$ cat src/rtl/muldiv_unit_pkg.sv
// Shared types for the multi-cycle multiply/divide unit: default width, the
// RV32M/RV64M funct encoding and the decode helpers used by the top.
package muldiv_unit_pkg;

  localparam int RV32_XLEN = 32;
  typedef logic [RV32_XLEN-1:0] int_reg_t;

  // Encoding follows the M-extension funct3 field.
  typedef enum logic [2:0] {
    MD_MUL    = 3'd0,
    MD_MULH   = 3'd1,
    MD_MULHSU = 3'd2,
    MD_MULHU  = 3'd3,
    MD_DIV    = 3'd4,
    MD_DIVU   = 3'd5,
    MD_REM    = 3'd6,
    MD_REMU   = 3'd7
  } md_funct_e;

  function automatic logic is_div(input md_funct_e f);
    return f inside {MD_DIV, MD_DIVU, MD_REM, MD_REMU};
  endfunction

  function automatic logic is_rem(input md_funct_e f);
    return f inside {MD_REM, MD_REMU};
  endfunction

  function automatic logic is_signed_op1(input md_funct_e f);
    return f inside {MD_MUL, MD_MULH, MD_MULHSU, MD_DIV, MD_REM};
  endfunction

  function automatic logic is_signed_op2(input md_funct_e f);
    return f inside {MD_MUL, MD_MULH, MD_DIV, MD_REM};
  endfunction

  function automatic logic want_high(input md_funct_e f);
    return f inside {MD_MULH, MD_MULHSU, MD_MULHU};
  endfunction

endpackage

$ cat src/rtl/muldiv_unit_if.sv
// Request/response bundle between the execute stage (master) and the
// multiply/divide unit (slave).
interface muldiv_unit_if
  import muldiv_unit_pkg::*;
#(
  parameter int XLEN = RV32_XLEN
);
  logic            flush;
  logic            in_valid;
  logic            in_ready;
  md_funct_e       funct;
  logic [XLEN-1:0] op1;
  logic [XLEN-1:0] op2;
  logic            out_valid;
  logic            out_ready;
  logic [XLEN-1:0] result;

  modport master (
    output flush, in_valid, funct, op1, op2, out_ready,
    input  in_ready, out_valid, result
  );

  modport slave (
    input  flush, in_valid, funct, op1, op2, out_ready,
    output in_ready, out_valid, result
  );
endinterface

$ cat src/rtl/muldiv_unit_step.sv
// UNROLL chained iterations of unsigned shift-add multiply or restoring
// divide on the {acc, lo} register pair; purely combinational.
module muldiv_unit_step #(
  parameter int XLEN   = 32,
  parameter int UNROLL = 1
) (
  input  logic            is_div,
  input  logic [XLEN-1:0] opb,
  input  logic [XLEN-1:0] acc_i,
  input  logic [XLEN-1:0] lo_i,
  output logic [XLEN-1:0] acc_o,
  output logic [XLEN-1:0] lo_o
);
  logic [UNROLL:0][XLEN-1:0] acc_c;
  logic [UNROLL:0][XLEN-1:0] lo_c;

  assign acc_c[0] = acc_i;
  assign lo_c[0]  = lo_i;

  for (genvar i = 0; i < UNROLL; i++) begin : g_iter
    logic [XLEN:0] sum;
    logic [XLEN:0] shl;
    logic [XLEN:0] dif;

    // mul: lo holds the multiplier, product shifts right into it.
    assign sum = {1'b0, acc_c[i]} + {1'b0, (lo_c[i][0] ? opb : {XLEN{1'b0}})};
    // div: acc stays below opb, so dif's top bit is a clean borrow flag.
    assign shl = {acc_c[i], lo_c[i][XLEN-1]};
    assign dif = shl - {1'b0, opb};

    assign acc_c[i+1] = is_div ? (dif[XLEN] ? shl[XLEN-1:0] : dif[XLEN-1:0])
                               : sum[XLEN:1];
    assign lo_c[i+1]  = is_div ? {lo_c[i][XLEN-2:0], ~dif[XLEN]}
                               : {sum[0], lo_c[i][XLEN-1:1]};
  end

  assign acc_o = acc_c[UNROLL];
  assign lo_o  = lo_c[UNROLL];
endmodule

$ cat src/rtl/muldiv_unit.sv
// Multi-cycle RV32M/RV64M multiply/divide unit: magnitudes are iterated
// UNROLL bits per cycle, signs are applied in a single fix-up cycle.
module muldiv_unit
  import muldiv_unit_pkg::*;
#(
  parameter int XLEN   = RV32_XLEN,
  parameter int UNROLL = 1
) (
  input  logic         clk,
  input  logic         rst,
  muldiv_unit_if.slave bus
);
  localparam int NITER = XLEN / UNROLL;
  localparam int CW    = $clog2(NITER + 1);
  localparam logic [XLEN-1:0] MIN_NEG = {1'b1, {(XLEN-1){1'b0}}};

  typedef enum logic [2:0] {S_IDLE, S_CALC, S_FIX, S_SPECIAL, S_DONE} state_e;

  state_e          state_q, state_d;
  logic [CW-1:0]   cnt_q, cnt_d;
  logic [XLEN-1:0] acc_q, acc_d;
  logic [XLEN-1:0] lo_q, lo_d;
  logic [XLEN-1:0] opb_q, opb_d;
  logic [XLEN-1:0] result_q, result_d;
  md_funct_e       funct_q, funct_d;
  logic            neg_q, neg_d;
  logic            op1_neg_q, op1_neg_d;

  md_funct_e         fn;
  logic              s1, s2, div_zero, div_ovf, step_div;
  logic [XLEN-1:0]   mag1, mag2, spec_val, step_acc, step_lo;
  logic [2*XLEN-1:0] prod, prod_s;

  // Any encoding outside the table (X in simulation) executes as MUL.
  always_comb begin
    case (bus.funct)
      MD_MUL, MD_MULH, MD_MULHSU, MD_MULHU,
      MD_DIV, MD_DIVU, MD_REM, MD_REMU: fn = bus.funct;
      default:                          fn = MD_MUL;
    endcase
  end

  assign s1       = is_signed_op1(fn) && bus.op1[XLEN-1];
  assign s2       = is_signed_op2(fn) && bus.op2[XLEN-1];
  assign mag1     = s1 ? -bus.op1 : bus.op1;
  assign mag2     = s2 ? -bus.op2 : bus.op2;
  assign div_zero = is_div(fn) && (bus.op2 == '0);
  assign div_ovf  = is_div(fn) && is_signed_op2(fn) && (bus.op1 == MIN_NEG) && (bus.op2 == '1);
  assign spec_val = div_zero ? (is_rem(fn) ? bus.op1 : '1)
                             : (is_rem(fn) ? '0 : bus.op1);

  assign step_div = is_div(funct_q);

  muldiv_unit_step #(.XLEN(XLEN), .UNROLL(UNROLL)) u_step (
    .is_div (step_div),
    .opb    (opb_q),
    .acc_i  (acc_q),
    .lo_i   (lo_q),
    .acc_o  (step_acc),
    .lo_o   (step_lo)
  );

  assign prod   = {acc_q, lo_q};
  assign prod_s = neg_q ? -prod : prod;

  always_comb begin
    state_d   = state_q;
    cnt_d     = cnt_q;
    acc_d     = acc_q;
    lo_d      = lo_q;
    opb_d     = opb_q;
    funct_d   = funct_q;
    neg_d     = neg_q;
    op1_neg_d = op1_neg_q;
    result_d  = result_q;
    case (state_q)
      S_IDLE: begin
        if (bus.in_valid && !bus.flush) begin
          funct_d   = fn;
          neg_d     = s1 ^ s2;
          op1_neg_d = s1;
          opb_d     = is_div(fn) ? mag2 : mag1;
          lo_d      = is_div(fn) ? mag1 : mag2;
          acc_d     = '0;
          cnt_d     = CW'(NITER);
          // Special divides park their answer in acc for the SPECIAL cycle.
          if (div_zero || div_ovf) begin
            acc_d   = spec_val;
            state_d = S_SPECIAL;
          end else begin
            state_d = S_CALC;
          end
        end
      end
      S_CALC: begin
        acc_d = step_acc;
        lo_d  = step_lo;
        cnt_d = cnt_q - CW'(1);
        if (cnt_q == CW'(1)) state_d = S_FIX;
      end
      S_FIX: begin
        if (is_div(funct_q)) begin
          if (is_rem(funct_q)) result_d = op1_neg_q ? -acc_q : acc_q;
          else                 result_d = neg_q ? -lo_q : lo_q;
        end else begin
          result_d = want_high(funct_q) ? prod_s[2*XLEN-1:XLEN] : prod_s[XLEN-1:0];
        end
        state_d = S_DONE;
      end
      S_SPECIAL: begin
        result_d = acc_q;
        state_d  = S_DONE;
      end
      S_DONE: begin
        if (bus.out_ready) state_d = S_IDLE;
      end
      default: state_d = S_IDLE;
    endcase
    if (bus.flush && state_q != S_IDLE) state_d = S_IDLE;
  end

  always_ff @(posedge clk or posedge rst) begin
    if (rst) begin
      state_q   <= S_IDLE;
      cnt_q     <= '0;
      acc_q     <= '0;
      lo_q      <= '0;
      opb_q     <= '0;
      result_q  <= '0;
      funct_q   <= MD_MUL;
      neg_q     <= 1'b0;
      op1_neg_q <= 1'b0;
    end else begin
      state_q   <= state_d;
      cnt_q     <= cnt_d;
      acc_q     <= acc_d;
      lo_q      <= lo_d;
      opb_q     <= opb_d;
      result_q  <= result_d;
      funct_q   <= funct_d;
      neg_q     <= neg_d;
      op1_neg_q <= op1_neg_d;
    end
  end

  assign bus.in_ready  = (state_q == S_IDLE);
  assign bus.out_valid = (state_q == S_DONE);
  assign bus.result    = result_q;

  a_funct_known: assert property (@(posedge clk) disable iff (rst)
    (bus.in_valid && bus.in_ready) |-> !$isunknown(bus.funct));

endmodule

$ cat src/flat_wrapper.sv
// flat-port wrapper written by rule: the top's interface ports become plain ports
module muldiv_unit_flat import muldiv_unit_pkg::*;
#(
  parameter int XLEN   = RV32_XLEN,
  parameter int UNROLL = 1
)
  (clk, rst, bus_flush, bus_in_valid, bus_funct, bus_op1, bus_op2, bus_out_ready, bus_in_ready, bus_out_valid, bus_result);
  muldiv_unit_if #(.XLEN(XLEN)) bus_i ();
  input  logic clk;
  input  logic rst;
  input wire logic [$bits(bus_i.flush)-1:0] bus_flush;
  input wire logic [$bits(bus_i.in_valid)-1:0] bus_in_valid;
  input wire logic [$bits(bus_i.funct)-1:0] bus_funct;
  input wire logic [$bits(bus_i.op1)-1:0] bus_op1;
  input wire logic [$bits(bus_i.op2)-1:0] bus_op2;
  input wire logic [$bits(bus_i.out_ready)-1:0] bus_out_ready;
  output wire logic [$bits(bus_i.in_ready)-1:0] bus_in_ready;
  output wire logic [$bits(bus_i.out_valid)-1:0] bus_out_valid;
  output wire logic [$bits(bus_i.result)-1:0] bus_result;
  assign bus_i.flush = bus_flush;
  assign bus_i.in_valid = bus_in_valid;
  assign bus_i.funct = bus_funct;
  assign bus_i.op1 = bus_op1;
  assign bus_i.op2 = bus_op2;
  assign bus_i.out_ready = bus_out_ready;
  assign bus_in_ready = bus_i.in_ready;
  assign bus_out_valid = bus_i.out_valid;
  assign bus_result = bus_i.result;
  muldiv_unit #(.XLEN(XLEN), .UNROLL(UNROLL)) u_core (.clk(clk), .rst(rst), .bus(bus_i));
endmodule
$ cat config.mk
export PLATFORM = asap7
export DESIGN_NAME = muldiv_unit_flat
export DESIGN_NICKNAME = d
export VERILOG_FILES = /design/src/rtl/muldiv_unit_pkg.sv /design/src/rtl/muldiv_unit_if.sv /design/src/rtl/muldiv_unit_step.sv /design/src/rtl/muldiv_unit.sv /design/src/flat_wrapper.sv
export SDC_FILE = /design/constraint.sdc
export NUM_CORES = 1
export LEC_CHECK = 0
export BUFFER_PORTS_ARGS = -buffer_cell BUFx2_ASAP7_75t_R
export CAP_MARGIN = 20
export CORE_MARGIN = 2
export CORE_UTILIZATION = 47
export CORNER = WC
export CTS_CLUSTER_SIZE = 16
export DETAILED_ROUTE_END_ITERATION = 10
export PLACE_DENSITY_LB_ADDON = 0.25
export SLEW_MARGIN = 20
export SYNTH_ARGS = -nofsm -noshare
export SYNTH_HDL_FRONTEND = slang
export SYNTH_SLANG_ARGS = --single-unit
$ cat constraint.sdc
# times in ps, capacitances in fF
create_clock -name clk -period 1390 [get_ports clk]
set_clock_uncertainty 10 [all_clocks]
set_input_delay 278 -clock clk [delete_from_list [all_inputs] [get_ports clk]]
set_output_delay 278 -clock clk [all_outputs]
set_load 5 [all_outputs]
-- Yosys cells after proc, flatten, opt, wreduce, memory -nomap -nowiden
Cells that the tools add are included.
Widths: inputs -> output; s select.
- logic and storage cells: 111
- flip-flop bits (word level): 142
- output and inout port bits: 34
- mux-type cells: 32
- eq/ne operators: 31
- reductions and logical operators: 29
- bitwise gates (word level): 2
- add/subtract/negate cells: 8
- operators with widths (cell ; count):
    $mux 32 ; 19
    $pmux 32 s2 ; 3
    $neg 32->32 ; 4
    $eq 32x32->1 const B ; 2
    $mux 64 ; 1
    $neg 64->64 ; 1
    $eq 3x3->1 const B ; 13
    $add 32x32->33 ; 1
    $sub 33x32->33 ; 1
    $logic_not 32->1 ; 1
    $eq 3x2->1 const B ; 7
    $mux 3 ; 5
    $eq 3x1->1 const B ; 4
    $pmux 3 s4 ; 1
    $pmux 6 s2 ; 1
    $reduce_bool 4->1 ; 3
    $logic_not 3->1 ; 3
    $logic_and 1x1->1 ; 8
    $reduce_bool 2->1 ; 4
    $reduce_or 8->1 ; 1
    $eq 6x1->1 const B ; 1
    $mux 6 ; 1
    $ne 3x1->1 const B ; 2
    $reduce_bool 3->1 ; 2
    other kinds (12) ; 13

-- Logic depth before layout (Yosys ltp)
Gate-level depths: netlist of run 1.
- depth in word-level cells: 13
- gate-level depth with buffers: 20

-- Modules after synthesis
From an unflattened synthesis of run 1, not the netlist that was laid out.
- cells, all modules: 2534
- area, all modules: 301.121 um^2
- modules (own cells, without submodules) (module ; instances ; area an instance (um^2) ; cells an instance):
    muldiv_unit ; 1 ; 191.508 ; 1509
    muldiv_unit_step ; 1 ; 109.612 ; 1025

-- Least setup slack after synthesis of run 1
No wires, ideal clock.
- path kind: register -> register
- start: register u_core.lo_q[0]
- end: register u_core.acc_q[23]
- cell stages (with the launch flop): 21
- clock period less this slack: 1016.0 ps
- required time: 1345.9 ps
- setup slack: 374.0 ps
- arrival: 971.9 ps
- library setup time: 34.1 ps
- cell sequence: DFFASRHQNx1 -> BUFx2 -> BUFx2 -> BUFx2 -> BUFx2 -> BUFx2 -> BUFx2 -> BUFx2 -> OR3x1 -> FAx1 -> INVx1 -> OR4x1 -> OA21x2 -> AO31x2 -> AO221x1 -> OR3x1 -> OA211x2 -> XNOR2x2 -> OA21x2 -> AO21x1 -> OA21x2
- cells in the longest elaborated chain, start to end: 4
- RTL lines (element ; RTL line ; RTL):
    from (decl) ; muldiv_unit.sv:22 ; logic [XLEN-1:0] lo_q, lo_d;
    from (signal assigned) ; muldiv_unit.sv:137 ; lo_q <= lo_d;
    $mux 32 ; muldiv_unit_step.sv:26 ; assign sum = {1'b0, acc_c[i]} + {1'b0, (lo_c[i][0] ? opb : {XLEN{1'b0}})};
    $add 32x32->33 ; muldiv_unit_step.sv:26 ;
    $mux 32 ; muldiv_unit_step.sv:31 ; assign acc_c[i+1] = is_div ? (dif[XLEN] ? shl[XLEN-1:0] : dif[XLEN-1:0])
    $pmux 32 s2 ; muldiv_unit.sv:76 ; case (state_q)
    to (signal assigned) ; muldiv_unit.sv:126 ; acc_q <= '0;
    to (signal assigned) ; muldiv_unit.sv:136 ; acc_q <= acc_d;
    to (decl) ; muldiv_unit.sv:21 ; logic [XLEN-1:0] acc_q, acc_d;
Every way passes these cells.
A chain may end at the register's enable or synchronous reset.

-- Worst setup path in the final report of run 1
- start: register u_core.acc_q[11]
- end: register u_core.acc_q[30]
- cells in the longest elaborated chain, start to end: 4
- RTL lines (element ; RTL line ; RTL):
    $sub 33x32->33 ; muldiv_unit_step.sv:29 ; assign dif = shl - {1'b0, opb};
    $mux 32 ; muldiv_unit_step.sv:31 ;
    $mux 32 (*) ; muldiv_unit_step.sv:31 ;
    $pmux 32 s2 (*) ; muldiv_unit.sv:76 ;
Every way passes the cells marked *; elsewhere a longest branch is shown, timed or not.

==> flow_summary.json, run 1 <==
{
  "crit_slowest_cell": "DFFASRHQNx1",
  "setup_violations": 0,
  "start_util": 0.476,
  "grt_pass1_vias": 20300,
  "tns_ps": 0,
  "cp_num_buf_inv": 2,
  "period_share": 0.788,
  "clk_pin_slew_worst_paths_ps": 21,
  "netlist_instances": 2356,
  "syn_area_um2": 283,
  "drive_gt1_frac": 0.424,
  "min_period_ps": 1095,
  "critPathMaxStageDelay_ps": 170,
  "die_height_um": 28.5,
  "cts_buffers": 17,
  "hold_viol": 0,
  "maxSlewHeadroom": 0.239,
  "drt_pass1_iterations": 5,
  "io_buffers": 105,
  "crit_type": "register to register",
  "cts_tree": "built",
  "routabilityCongestion": 0.684,
  "use_m4": 0.0548,
  "htreeDepth": 4,
  "insertion_delay_ps": 125,
  "grt_max_degree": 79,
  "regArea_um2": 53.8,
  "layout_common_cells": "XNOR2x2 (258), AO21x1 (245), OA21x2 (163)",
  "syn_to_final_growth_pct": 5.83,
  "crit_top_cell": "AO221x1",
  "p_leak_nw": 3080,
  "synthFlopType": "DFFASRHQNx1",
  "rsz0062_at_grt": "no",
  "die_w_um": 28.5,
  "critPathMaxFanout": 20,
  "outcome": "finished, final reports clean",
  "max_cap_viol_count": 0,
  "hpwl_mm": 6.67,
  "grtUsageTotal": 0.124,
  "crit_path_cell_trace": "INVx1 -> OA211x2 -> AO21x1 -> AO221x1 -> AO221x1 -> AO221x1 -> NAND2x1 -> BUFx2 -> AND2x2 -> XNOR2x2 -> OA21x2 -> OAI22x1",
  "final_common_cell": "XNOR2x2",
  "max-vdd-ir-drop_uv": 1290,
  "fillCellCount": 3145,
  "grt_util_m3": 0.243,
  "end_kind": "register",
  "async_reset_ff_frac": 1.00,
  "ctsHoldBuffers": 0,
  "clkSinkCount": 142,
  "top_usage_layer": "M2",
  "max_freq_mhz": 913,
  "synth.avg_cell_area_um2": 0.120,
  "cp-start-kind": "register",
  "synth_cell_types": 45,
  "clk_path_buf_depth": 2,
  "synth-seq-area-share": 0.190,
  "ys_ff_latch": 142,
  "post_cts_resized": 0,
  "core_um2": 594,
  "multi_input_area_um2": 207,
  "drtIter0Drc": 749,
  "nNetsFinal": 2537,
  "row_count": 90,
  "cts_root_buf": "BUFx8",
  "p_per_area_nw_per_um2": 4490,
  "grtUsagem2": 0.284,
  "routed_wirelength_mm": 8.79,
  "finalMaxSlewViolations": 0,
  "max_slew.worst_pin.slew_ps": 244,
  "io_pins": 106,
  "crit_required_ps": 1459,
  "via_per_inst": 9.16,
  "hold_class": "register to register",
  "crit_family": "compound AO/OA/AOI/OAI gates",
  "die_area_um2": 814,
  "arrival_ps": 1164,
  "n_antenna_cell": 0,
  "ant_nets": 0,
  "dr_total_vias": 24300,
  "grt_overflow_total": 0,
  "postCtsSetupBuffers": 0,
  "drc": 0,
  "hold_slack_ps": 74.1,
  "yosys_warnings": 1,
  "grt_pass1_wl_mm": 12.6,
  "wl_per_cell_um": 3.31
}
==> cell usage after synthesis (all sizes together), types with 17 or more instances <==
library cell / instances / share of area
DFFASRHQN: 142 / 0.19
INV: 149 / 0.023
AND2: 149 / 0.046
XNOR2: 258 / 0.15
OA21: 163 / 0.059
AND3: 79 / 0.024
AO21: 246 / 0.076
OR4: 34 / 0.012
BUF: 206 / 0.054
OR3: 106 / 0.033
OR2: 71 / 0.022
OAI21: 44 / 0.018
NOR2: 79 / 0.025
AND4: 41 / 0.015
AND5: 17 / 0.0070
MAJ: 37 / 0.017
OR5: 19 / 0.0078
NAND2: 141 / 0.044
AOI21: 59 / 0.024
OA211: 121 / 0.050
XOR2: 30 / 0.017
AO221: 65 / 0.034
==> area by class of cell <==
class	instances	share of cell area
Timing Repair Buffer	153	0.0418
Tie cell	142	0.0208
Sequential cell	142	0.180
Clock inverter	11	0.00609
Inverter	149	0.0221
Multi-Input combinational cell	1858	0.692
Tap cell	180	0.0175
Clock buffer	21	0.0197
==> sequential cells by signal (all words and copies together) (netlist names) <==
signal	cells
u_core.lo_q	32
u_core.op1_neg_q	1
u_core.funct_q	3
u_core.cnt_q	6
u_core.acc_q	32
u_core.opb_q	32
u_core.bus.result	32
u_core.neg_q	1
u_core.state_q	3
==> worst paths after layout <==
| kind | from | end | slack (ps) | cells past startpoint |
|---|---|---|---|---|
| setup / recovery | u_core.acc_q[11]$_DFFE_PP0P_ | u_core.acc_q[30]$_DFFE_PP0P_ | 295 | 12 |
| hold / removal | u_core.bus.result[5]$_DFFE_PP0P_ | u_core.bus.result[5]$_DFFE_PP0P_ | 74 | 1 |
| setup reg to reg | u_core.acc_q[11]$_DFFE_PP0P_ | u_core.acc_q[30]$_DFFE_PP0P_ | 295 | 12 |
| hold reg to reg | u_core.bus.result[5]$_DFFE_PP0P_ | u_core.bus.result[5]$_DFFE_PP0P_ | 74 | 1 |
| max in group asynchronous | rst | u_core.acc_q[23]$_DFFE_PP0P_ | 970 | 5 |
| min in group asynchronous | rst | u_core.opb_q[2]$_DFFE_PP0P_ | 172 | 2 |
==> through the flow <==
| stage | cells | cell area [µm²] | worst slack [ps] | utilization | power [W] |
|---|---|---|---|---|---|
| after floorplan | 2497 | 289 | 374 | - | 0.00108 |
| after global placement | 2616 | 290 | 328 | 0.488 | 0.00119 |
| after detailed placement | 2618 | 290 | 322 | 0.488 | 0.00120 |
| after CTS | 2650 | 298 | 322 | 0.501 | 0.00133 |
| after global routing | 2656 | 299 | 265 | 0.503 | 0.00138 |
| final | 2656 | 299 | 295 | 0.503 | 0.00134 |
==> kinds of logic (layout without fill, tap and decap cells) <==
family / after synthesis / count (layout) / synth area share
and+or+nand+nor: 745 / 745 / 0.241
buffers and inverters: 355 / 334 / 0.0771
other: 1 / 142 / 0.000155
adders and majority gates: 39 / 39 / 0.0186
xor gates and xnor gates: 288 / 288 / 0.163
AOI/OAI and AO/OA: 786 / 786 / 0.309
DFF: 142 / 142 / 0.190
==> power breakdown <==
| group | switching [W] | internal [W] |
|---|---|---|
| Sequential | 0.0000938 | 0.000154 |
| Clock | 0.0000502 | 0.0000752 |
| Combinational | 0.000450 | 0.000518 |
==> routing by layer <==
layer / routed length (µm) / vias to the layer above
M7: 0 / -
M6: 12 / 0
M5: 202 / 13
M4: 1460 / 196
M3: 4140 / 2207
M2: 2980 / 13500
M1: - / 8452
(Power assumes the default switching activity.)
==> inputs of run 2 (changes only) <==
==> constraint.sdc (replaced) <==
# times in ps, capacitances in fF
create_clock -name clk -period 1085 [get_ports clk]
set_clock_uncertainty 10 [all_clocks]
set_input_delay 217 -clock clk [delete_from_list [all_inputs] [get_ports clk]]
set_output_delay 217 -clock clk [all_outputs]
set_load 5 [all_outputs]
==> flow_summary.json, run 2 (synthesis gave the netlist of run 1 again) <==
{
  "place_ws_ps": 89.7,
  "die_area_um2": 814,
  "row_count": 90,
  "die_height_um": 28.5,
  "insertion_delay_ps": 123,
  "routed_wirelength_mm": 8.84,
  "nNetsFinal": 2552,
  "grt_pass1_wl_mm": 12.7,
  "rr_worst_depth": 14,
  "max_cap_viol_count": 0,
  "postCtsSetupBuffers": 0,
  "hold_class": "register to register",
  "drt_pass1_iterations": 4,
  "max_freq_mhz": 1070,
  "core_um2": 594,
  "grt_max_degree": 66,
  "clk_path_buf_depth": 2,
  "max_slew.worst_pin.slew_ps": 256,
  "io_pins": 106,
  "tns_ps": 0,
  "post_cts_resized": 0,
  "regArea_um2": 53.8,
  "finalMaxSlewViolations": 0,
  "fillCellCount": 3168,
  "stdcell_count": 2671,
  "cp-start-kind": "register",
  "cts_tree": "built",
  "routabilityCongestion": 0.650,
  "n_antenna_cell": 0,
  "crit_type": "register to register",
  "arrival_ps": 1028,
  "use_m4": 0.0445,
  "cts_root_buf": "BUFx8",
  "clkSinkCount": 142,
  "ant_nets": 0,
  "grtUsageTotal": 0.125,
  "start_util": 0.476,
  "multi_input_area_um2": 207,
  "drtIter0Drc": 796,
  "ctsHoldBuffers": 0,
  "setup_violations": 0,
  "htreeDepth": 4,
  "grt_pass1_vias": 20600,
  "hpwl_mm": 6.73,
  "outcome": "finished, final reports clean",
  "grt_util_m3": 0.245,
  "clk_pin_slew_worst_paths_ps": 21,
  "wl_per_cell_um": 3.31,
  "dr_total_vias": 24500,
  "drc": 0,
  "p_leak_nw": 3100,
  "maxSlewHeadroom": 0.201,
  "crit_required_ps": 1182,
  "die_w_um": 28.5,
  "grt_overflow_total": 0,
  "min_period_ps": 931,
  "io_buffers": 105,
  "layout_common_cells": "XNOR2x2 (258), AO21x1 (245), OA21x2 (163)",
  "syn_to_final_growth_pct": 6.20,
  "period_share": 0.858,
  "grtUsagem2": 0.297,
  "max-vdd-ir-drop_uv": 1810,
  "top_usage_layer": "M2",
  "p_per_area_nw_per_um2": 5810,
  "critPathMaxFanout": 31,
  "drive_gt1_frac": 0.428,
  "hold_viol": 0,
  "fin_ws_ps": 154,
  "final_common_cell": "XNOR2x2",
  "postLayoutCoreUtil": 0.505,
  "cts_buffers": 17,
  "dp_cells": 2635,
  "rsz0062_at_grt": "no",
  "min_path_cells": 1,
  "via_per_inst": 9.19,
  "end_kind": "register"
}
run 2: power breakdown:
group	switching [W]	leakage [nW]	total, W	internal (W)
Combinational	0.000596	2610	0.00127	0.000667
Clock	0.0000642	152	0.000163	0.0000991
Sequential	0.000117	341	0.000315	0.000197
Total	0.000777	3100	0.00174	0.000964
run 2: area by class of cell:
class                           instances  share of cell area
Sequential cell                       142               0.179
Inverter                              149              0.0220
Multi-Input combinational cell       1858               0.690
Clock buffer                           21              0.0202
Timing Repair Buffer                  168              0.0446
Clock inverter                         11             0.00602
Tie cell                              142              0.0207
Tap cell                              180              0.0175
run 2: metal layers:
metal | vias to the layer above | wire, µm
M1 | 8481 | -
M2 | 13600 | 3090
M3 | 2266 | 4150
M4 | 173 | 1400
M5 | 0 | 191
M6 | 0 | 0
M7 | - | 0
run 2: path summary, 6_finish.rpt:
kind	slack, ps	to	startpoint
setup reg to reg	154	u_core.acc_q[15]$_DFFE_PP0P_	u_core.opb_q[0]$_DFFE_PP0P_
hold / removal	76	u_core.bus.result[27]$_DFFE_PP0P_	u_core.bus.result[27]$_DFFE_PP0P_
hold reg to reg	76	u_core.bus.result[27]$_DFFE_PP0P_	u_core.bus.result[27]$_DFFE_PP0P_
max in group asynchronous	714	u_core.opb_q[19]$_DFFE_PP0P_	rst
min in group asynchronous	120	u_core.cnt_q[5]$_DFFE_PP0P_	rst
setup / recovery	154	u_core.acc_q[15]$_DFFE_PP0P_	u_core.opb_q[0]$_DFFE_PP0P_
run 2: through the flow:
stage	instance area [µm²]	power [W]	hold WS, ps
after floorplan	289	0.00138	69.2
after global placement	291	0.00154	74.9
after detailed placement	292	0.00155	75.7
after CTS	300	0.00172	75.6
after global routing	300	0.00179	77.9
final	300	0.00174	75.7
run 2: critical path, cell delays in order, from the launching register on:
cell	delay [ps]
DFFASRHQNx1	129
INVx1	35
AND2x2	41
FAx1	50
MAJx2	58
OA21x2	39
AO21x1	47
AO221x1	95
AOI221x1	65
NAND2x1	34
BUFx3	90
AND3x1	68
XNOR2x2	56
AO221x1	47
OA21x2	37
==> inputs of run 3 (changes only) <==
--- a/config.mk
+++ b/config.mk
@@ -7,6 +7,7 @@
 export LEC_CHECK = 0
 export BUFFER_PORTS_ARGS = -buffer_cell BUFx2_ASAP7_75t_R
 export CAP_MARGIN = 20
+export CORE_ASPECT_RATIO = 1.5
 export CORE_MARGIN = 2
 export CORE_UTILIZATION = 47
 export CORNER = WC
==> constraint.sdc (replaced) <==
# times in ps, capacitances in fF
create_clock -name clk -period 820 [get_ports clk]
set_clock_uncertainty 10 [all_clocks]
set_input_delay 164 -clock clk [delete_from_list [all_inputs] [get_ports clk]]
set_output_delay 164 -clock clk [all_outputs]
set_load 5 [all_outputs]
==> flow_summary.json, run 3 (synthesis gave the netlist of run 1 again) <==
{
  "hold_viol": 0,
  "drc": 0,
  "routabilityCongestion": 0.626,
  "ant_nets": 0,
  "layout_common_cells": "BUFx2 (279), XNOR2x2 (258), AO21x1 (245)",
  "via_per_inst": 8.71,
  "top_layer_used": "M7",
  "cts_root_buf": "BUFx8",
  "comb_power_share": 0.755,
  "grtUsageTotal": 0.126,
  "route.m4.wl_um": 924,
  "row_count": 110,
  "cts_buffers": 17,
  "grt_overflow_total": 0,
  "die_area_um2": 818,
  "grt_pass1_wl_mm": 12.8,
  "die_w_um": 24.0,
  "io_pins": 106,
  "period_share": 0.995,
  "start_util": 0.478,
  "clk_pin_slew_worst_paths_ps": 23,
  "maxSlewHeadroom": 0.255,
  "dp_cells": 2815,
  "htreeDepth": 4,
  "p_per_area_nw_per_um2": 7530,
  "clkPwrFrac": 0.093,
  "routed_wirelength_mm": 8.96,
  "nNetsFinal": 2690,
  "rsz0062_at_grt": "no",
  "syn_to_final_growth_pct": 10.4,
  "hold_slack_ps": 49.8,
  "crit_required_ps": 891,
  "power.switching_w": 0.00105,
  "max-vdd-ir-drop_uv": 3310,
  "max_cap_viol_count": 0,
  "clkSinkCount": 142,
  "outcome": "finished, final reports clean",
  "p_total_w": 0.00235,
  "die_height_um": 34.0,
  "p_sw_frac": 0.446,
  "max_freq_mhz": 1230,
  "min_period_ps": 816,
  "m2_length_mm": 2.80,
  "insertion_delay_ps": 122,
  "io_buffers": 105,
  "final_common_cell": "BUFx2",
  "end_kind": "register",
  "drt_pass1_iterations": 6,
  "crit_type": "register to register",
  "drive_gt1_frac": 0.458,
  "route.m3.wl_mm": 4.74,
  "hold_class": "input pin to register",
  "tns_ps": 0,
  "cp-start-kind": "register",
  "grt_max_degree": 72,
  "max_slew.worst_pin.slew_ps": 238,
  "hpwl_mm": 7.12,
  "wl_per_cell_um": 3.14,
  "p_seq_frac": 0.152,
  "n_antenna_cell": 0,
  "p_int_w": 0.00130,
  "grt_pass1_vias": 21400,
  "design_area_um2": 312,
  "finalMaxSlewViolations": 0,
  "dr_total_vias": 24800,
  "p_leak_nw": 3260,
  "stdcell_count": 2849,
  "core_um2": 592,
  "setup_violations": 0,
  "critPathMaxFanout": 42,
  "arrival_ps": 887,
  "drtIter0Drc": 537,
  "clk_path_buf_depth": 2,
  "cts_tree": "built",
  "placed_cell_area_um2": 303
}
run 3: power by group through the flow:
stage	combinational (W)	clock (W)	sequential (W)
after floorplan	0.00152	0	0.000323
after global placement	0.00173	0	0.000357
after detailed placement	0.00174	0	0.000359
after CTS	0.00175	0.000218	0.000356
after global routing	0.00183	0.000224	0.000360
final	0.00178	0.000218	0.000357
run 3: final cells by class:
type	count	area [µm²]
Fill cell	3167	280
Multi-Input combinational cell	1858	207
Sequential cell	142	53.8
Timing Repair Buffer	306	23.3
Inverter	149	6.65
Tap cell	220	6.42
Tie cell	142	6.21
Clock buffer	17	5.31
Clock inverter	15	3.41
run 3: worst paths after layout:
kind	start	end	slack [ps]	cells after the start
setup reg to reg	u_core.lo_q[0]$_DFFE_PP0P_	u_core.acc_q[29]$_DFFE_PP0P_	4	12
max in group asynchronous	rst	u_core.opb_q[8]$_DFFE_PP0P_	482	3
hold reg to reg	u_core.bus.result[9]$_DFFE_PP0P_	u_core.bus.result[9]$_DFFE_PP0P_	73	1
setup / recovery	u_core.lo_q[0]$_DFFE_PP0P_	u_core.acc_q[29]$_DFFE_PP0P_	4	12
hold / removal	bus_flush	u_core.state_q[2]$_DFFE_PP0P_	50	2
min in group asynchronous	rst	u_core.bus.result[28]$_DFFE_PP0P_	68	2
run 3: per-layer routing:
| metal | up-vias | GRT usage |
|---|---|---|
| M1 | 8757 | - |
| M6 | 2 | 0 |
| M5 | 6 | 0.0442 |
| M4 | 236 | 0.0281 |
| M3 | 1980 | 0.284 |
| M2 | 13800 | 0.247 |
| M7 | - | 0.00184 |
run 3: timing repair:
| item | CTS | global route |
|---|---|---|
| setup buffers | 0 | 2 |
| hold buffers | 0 | 0 |
| setup endpoints to repair | 0 | 7 |
| gates resized for setup | 0 | 2 |
run 3: metrics by stage:
step,util,setup WS [ps]
2_1_floorplan,-,-45.1
3_3_place_gp,0.512,-19.1
3_5_place_dp,0.512,-18.5
4_1_cts,0.527,17.1
5_1_grt,0.527,1.75
6_report,0.527,4.08
run 3: critical path, cell delays in order (launching register included):
cell and delay (ps):
DFFASRHQNx1 124, BUFx6f 65, BUFx6f 70, OR5x1 74, AO32x1 52, AO31x2 38, AO21x1 41, AOI211x1 49
AO21x1 55, AO32x1 52, XOR2x2 48, NAND2x1 18, AO221x1 43
